$ cat src/rtl/uart_mmio_tx.sv
// UART 8N1/8N2 transmitter triggered by a rising edge on the MMIO write-enable level.
// Latency: the start bit appears on tx one cycle after the request cycle; all outputs are registered.
// Backpressure: none; a request arriving mid-frame is dropped and flagged by a one-cycle tx_ovr pulse.
module uart_mmio_tx #(
  parameter int CLKS_PER_BIT = 868,
  parameter int STOP_BITS    = 1
) (
  input  logic        clk,
  input  logic        Rst,
  input  logic        mmio_wea,
  input  logic [31:0] mmio_dat,
  output logic        tx,
  output logic        tx_busy,
  output logic        tx_done,
  output logic        tx_ovr
);

  // One counter serves both data bits and the (possibly double-length) stop period.
  localparam int CW = (CLKS_PER_BIT * STOP_BITS > 1) ? $clog2(CLKS_PER_BIT * STOP_BITS) : 1;
  localparam logic [CW-1:0] BIT_LAST  = CW'(CLKS_PER_BIT - 1);
  localparam logic [CW-1:0] STOP_LAST = CW'(CLKS_PER_BIT * STOP_BITS - 1);
  localparam logic [CW-1:0] CNT_ONE   = CW'(1);

  typedef enum logic [1:0] {
    S_IDLE,
    S_START,
    S_DATA,
    S_STOP
  } state_t;

  state_t         state_q, state_d;
  logic [CW-1:0]  cnt_q, cnt_d;
  logic [2:0]     bit_idx_q, bit_idx_d;
  logic [7:0]     shreg_q, shreg_d;
  logic           wea_q;
  logic           tx_q, tx_d;
  logic           busy_q, busy_d;
  logic           done_q, done_d;
  logic           ovr_q, ovr_d;
  logic           req;

  // Only the low byte of the data word is transmitted.
  logic unused_dat_hi;
  assign unused_dat_hi = ^mmio_dat[31:8];

  // A held-high write-enable counts once; software must write 0 then 1 again.
  assign req = mmio_wea & ~wea_q;

  // Next-state logic; tx is computed one cycle ahead so the line itself comes from a flop.
  always_comb begin
    state_d   = state_q;
    cnt_d     = cnt_q;
    bit_idx_d = bit_idx_q;
    shreg_d   = shreg_q;
    tx_d      = tx_q;
    busy_d    = busy_q;
    done_d    = 1'b0;
    ovr_d     = 1'b0;

    unique case (state_q)
      S_IDLE: begin
        tx_d   = 1'b1;
        busy_d = 1'b0;
        if (req) begin
          shreg_d = mmio_dat[7:0];
          cnt_d   = '0;
          state_d = S_START;
          tx_d    = 1'b0;
          busy_d  = 1'b1;
        end
      end

      S_START: begin
        if (cnt_q == BIT_LAST) begin
          cnt_d     = '0;
          bit_idx_d = 3'd0;
          state_d   = S_DATA;
          tx_d      = shreg_q[0];
        end else begin
          cnt_d = cnt_q + CNT_ONE;
        end
      end

      S_DATA: begin
        if (cnt_q == BIT_LAST) begin
          cnt_d   = '0;
          shreg_d = {1'b0, shreg_q[7:1]};
          if (bit_idx_q == 3'd7) begin
            state_d = S_STOP;
            tx_d    = 1'b1;
          end else begin
            bit_idx_d = bit_idx_q + 3'd1;
            tx_d      = shreg_q[1];
          end
        end else begin
          cnt_d = cnt_q + CNT_ONE;
        end
      end

      S_STOP: begin
        tx_d = 1'b1;
        if (cnt_q == STOP_LAST) begin
          cnt_d   = '0;
          state_d = S_IDLE;
          busy_d  = 1'b0;
          done_d  = 1'b1;
        end else begin
          cnt_d = cnt_q + CNT_ONE;
        end
      end

      default: begin
        state_d = S_IDLE;
        tx_d    = 1'b1;
        busy_d  = 1'b0;
      end
    endcase

    // Requests during a frame are dropped; the frame in flight is untouched.
    if (req && state_q != S_IDLE) begin
      ovr_d = 1'b1;
    end
  end

  // State and output registers; reset aborts any frame and parks the line high.
  always_ff @(posedge clk) begin
    if (Rst) begin
      state_q   <= S_IDLE;
      cnt_q     <= '0;
      bit_idx_q <= 3'd0;
      shreg_q   <= 8'd0;
      wea_q     <= 1'b0;
      tx_q      <= 1'b1;
      busy_q    <= 1'b0;
      done_q    <= 1'b0;
      ovr_q     <= 1'b0;
    end else begin
      state_q   <= state_d;
      cnt_q     <= cnt_d;
      bit_idx_q <= bit_idx_d;
      shreg_q   <= shreg_d;
      wea_q     <= mmio_wea;
      tx_q      <= tx_d;
      busy_q    <= busy_d;
      done_q    <= done_d;
      ovr_q     <= ovr_d;
    end
  end

  assign tx      = tx_q;
  assign tx_busy = busy_q;
  assign tx_done = done_q;
  assign tx_ovr  = ovr_q;

endmodule

$ cat config.mk
export PLATFORM = ihp-sg13g2
export DESIGN_NAME = uart_mmio_tx
export DESIGN_NICKNAME = d
export VERILOG_FILES = /design/src/rtl/uart_mmio_tx.sv
export SDC_FILE = /design/constraint.sdc
export NUM_CORES = 1
export LEC_CHECK = 0
export BUFFER_PORTS_ARGS = -buffer_cell sg13g2_buf_4
export CORE_MARGIN = 35
export CORE_UTILIZATION = 56
export CTS_BUF_LIST = sg13g2_buf_8
export DETAILED_ROUTE_END_ITERATION = 16
export PLACE_DENSITY = 0.94
export SLEW_MARGIN = 20
export SYNTH_ARGS = -nofsm -noshare
export SYNTH_HDL_FRONTEND = slang
export SYNTH_SLANG_ARGS = --single-unit
$ cat constraint.sdc
create_clock -name clk -period 1.31 [get_ports clk]
set_input_delay 0.3275 -clock clk [delete_from_list [all_inputs] [get_ports clk]]
set_output_delay 0.3275 -clock clk [all_outputs]
set_load 0.01 [all_outputs]
# After elaboration in Yosys (flattened, before gate mapping)
# Cells that the tools add are included.
op_classes:
  add_sub_neg: 2
  eq_ne: 11
  muxes: 26
  bitwise: 3
  n_reduce_logical: 13
ops:
  columns: ["op", "n"]
  rows:
  - ["$mux W10", 2]
  - ["$pmux W10 S2", 1]
  - ["$mux W8", 2]
  - ["$pmux W8 S2", 1]
  - ["$ne A2 B2 Y1 const B", 6]
  - ["$add A10 B1 Y10 const B", 1]
  - ["$eq A10 B10 Y1 const B", 1]
  - ["$mux W2", 5]
  - ["$mux W3", 3]
  - ["$mux W1", 8]
  - ["$pmux W2 S4", 1]
  - ["$reduce_bool A2 Y1", 4]
  - ["$pmux W3 S2", 1]
  - ["$reduce_and A5 Y1", 1]
  - ["$eq A2 B2 Y1 const B", 2]
  - ["$pmux W1 S4", 1]
  - ["$reduce_and A2 Y1", 2]
  - ["$reduce_and A4 Y1", 1]
  - ["$add A3 B1 Y3 const B", 1]
  - ["$eq A3 B3 Y1 const B", 1]
  - ["$reduce_and A3 Y1", 1]
  - ["$reduce_or A3 Y1", 1]
  - ["$eq A2 B1 Y1 const B", 1]
  - ["$logic_not A2 Y1", 1]
  - ["other kinds (5)", 6]
word_totals:
  reg_bits: 28
  in_bits: 35
  output_inout_bits: 4
  elab_cells: 64

# Logic depth before layout (Yosys ltp)
logic_depth:
  ltp_word: 4
  mapped_depth: 7
  depth_no_buf: 5

# Worst setup path before layout
# OpenSTA, ideal clock, no wires.
synth_timing:
  kind: "reg-to-reg"
  startpoint: "register cnt_q[0]"
  endpoint: "register shreg_q[0]"
  setup_time_ns: 0.122
  arrival_ns: 0.950
  t_required_ns: 1.188
  setup_slack_ns: 0.238
  stages_incl_launch_ff: 6
  n_path_buf: 0
  synth_period_minus_slack_ns: 1.072
  cell_sequence: "dfrbpq_1 and2_2 nand4_1 o21ai_1 mux2_1 nor2b_2"
synth_between:
  elab_chain_len: 3
synth_rtl:
  columns: ["item", "line_no", "text"]
  rows:
  - ["start: declaration", "32", "logic [CW-1:0] cnt_q, cnt_d;"]
  - ["start signal: assignment", "139", "cnt_q <= cnt_d;"]
  - ["$eq A10 B10 Y1", "85", "if (cnt_q == BIT_LAST) begin"]
  - ["$ne A2 B2 Y1 (no source line)", null, null]
  - ["$reduce_and A3 Y1 (no source line)", null, null]
  - ["end signal: assignment", "141", "shreg_q <= shreg_d;"]
  - ["end: declaration", "34", "logic [7:0] shreg_q, shreg_d;"]
# Every way passes these cells.
# A chain may end at the register's enable or synchronous reset.

# Worst setup path after layout
# Ends and elaborated chain as after synthesis.

==> run metrics <==
final cell count without fillers=241; Post-Synthesis Cells=188; syn avg cell area=15.5 um^2; Max FO, Critical Path=6; CTS clock-pin slew for the worst setup and hold paths=30 ps; Worst VDD drop=0.00431 V; Post-CTS Hold Fix Bufs=0; CTS Root Cell=buf_8; drt drc=0; hold worst-path end=shreg_q[2]; fin area=3420 um^2; Critical Path Start=cnt_q[0]; Remaining Overflow, GRT=0; fin nets=278; Hold WC Path Type=register to register; routed vias=1449; Die Y=142 um; Max Slew Vio Count=0; Fin Hold WS=303 ps; Ant. Diodes=0; row count=18; Post-Place Cells=235; Cell Area, Synth=2910 um^2; post_cts resized=0; min-delay src=shreg_q[2]; PD cells=533 nW/um^2; total core area=4900 um^2; Least-Margin Pin Slew=274 ps; post-CTS setup buffer count=0; number of global-route vias before repair=1360; port bufs=14; Final setup violation count=0; wire length per cell=21.5 um; register area=1370 um^2; area of the multi-input gates=1340 um^2; final worst slack=77.7 ps; drt first pass iters=4; global-route wire length before repair=8.20 mm; max-capacitance violation count=0; starting DRC count in detailed routing=103; DIE AREA=20200 um^2; DP Area=3300 um^2; final wirelength=5.19 mm; part of the cycle the worst path needs=94.1%; initial core utilization=59.4%; Antenna Nets Post-Route=0; register area share after synthesis=47.2%; Final Hold Fails=0; DP HPWL=4.06 mm; clk sinks=28; worst reg2reg path depth=6; # Taps=0; Yosys reg bits=28; DR vias/cell=6.01; critical path class=register to register; RSZ-0062 raised after global routing=yes; initial antenna violation count=0; Layout area overhead=17.7%; Placer Congestion=0.477; element type at the critical path start=register; r2r setup slk=80 ps; most frequent cells in the layout=28 x dfrbpq_1, 28 x tiehi, 24 x a21oi_1, 20 x nor2_1, 19 x o21ai_1; share of cells above drive strength 1=12.0%; Setup Skew=2.38 ps; IO Pins=39; Die X=142 um; Worst Path Required=1340 ps; critical path arrival=1260 ps; largest net degree at the start of global routing=9; CTS Buf Count=5; Distinct cells, synth=34; Top FF cell, synth=dfrbpq_1; Synth warnings=1; Longest Clk Path Bufs=2; Clock Latency Late Sink=140 ps; dpl ws=95.8 ps; Tot Pwr=1.82 mW; status=completed; worst hold path depth=2; Leak=110 nW; # fillers=238; Layout Utilization=69.9%; Final min period=1230 ps; H-Tree Depth=2; reg2reg end=shreg_q[0]; Worst setup EP type=register; max-fanout violation count=0; CTS tree=done; fmax=0.811 GHz; Slew headroom=89.1%; GRT Overall Usage=3.59%; Setup TNS Final=0 ps; worst r2r src=cnt_q[0]
[cell type report]
type / count / share of cell area (%)
sequential: 28 / 40.1
multi-input combinational: 139 / 39.1
clock buffer: 5 / 3.45
inverter: 8 / 1.33
timing repair buffer: 33 / 10.1
tie: 28 / 5.94
[state kept, by name, indices dropped and copies added (netlist names)]
| signal | cells |
|---|---|
| bit_idx_q | 3 |
| tx_done | 1 |
| wea_q | 1 |
| tx | 1 |
| tx_ovr | 1 |
| shreg_q | 8 |
| state_q | 2 |
| tx_busy | 1 |
| cnt_q | 10 |
[worst max-delay path, stage by stage (launching register included)]
cell and delay, ps:
dfrbpq_1 230, and2_2 160, nand4_1 140, o21ai_1 210, buf_1 120, mux2_1 160, nor2b_2 90
[power by group]
part	internal, mW	total [mW]	switching [mW]
sequential	1.19	1.21	0.0137
clock	0.282	0.466	0.184
combinational	0.0694	0.148	0.0787
[how the worst max path moves through the flow]
stage	slack, ps	end	cells after the start
3_5_place_dp	100	shreg_q[1]	7
2_1_floorplan	240	shreg_q[0]	5
5_1_grt	-9	shreg_q[6]	6
3_3_place_gp	110	shreg_q[3]	7
6_report	80	shreg_q[0]	6
4_1_cts	70	shreg_q[6]	6
[cells in the mapped netlist (2+ instances only)]
master	count	share of area (%)
a21o_1	2	0.87
a21oi_1	24	7.5
a221oi_1	3	1.5
and2_1	2	0.62
buf_1	6	1.5
buf_2	2	0.62
buf_8	3	2.4
dfrbpq_1	28	47
inv_1	7	1.3
nand2_1	8	2.0
nand2b_1	11	3.4
nand3_1	5	1.6
nand3b_1	5	2.2
nand4_1	6	2.2
nor2_1	20	5.0
nor2b_1	11	3.4
nor2b_2	2	0.87
nor3_1	7	2.2
nor4_1	2	0.75
nor4_2	2	1.5
o21ai_1	19	5.9
[cell families after synthesis]
| family | synth area share, % |
|---|---|
| buffers and inverters | 6.61 |
| multiplexers | 0.624 |
| flip-flops | 47.2 |
| XOR/XNOR | 0.499 |
| AND/OR/NAND/NOR | 28.7 |
| other | 0.250 |
| AO/OA/AOI/OAI | 16.2 |
[per-layer routing]
layer   up-vias  routed length [um]  global-route usage, %
Metal2      634                2970                   9.92
Metal4        0                 241                      0
Metal5        -                   0                      0
Metal1      755                   -                      -
Metal3       60                1970                   4.99
(Power assumes the default switching activity.)
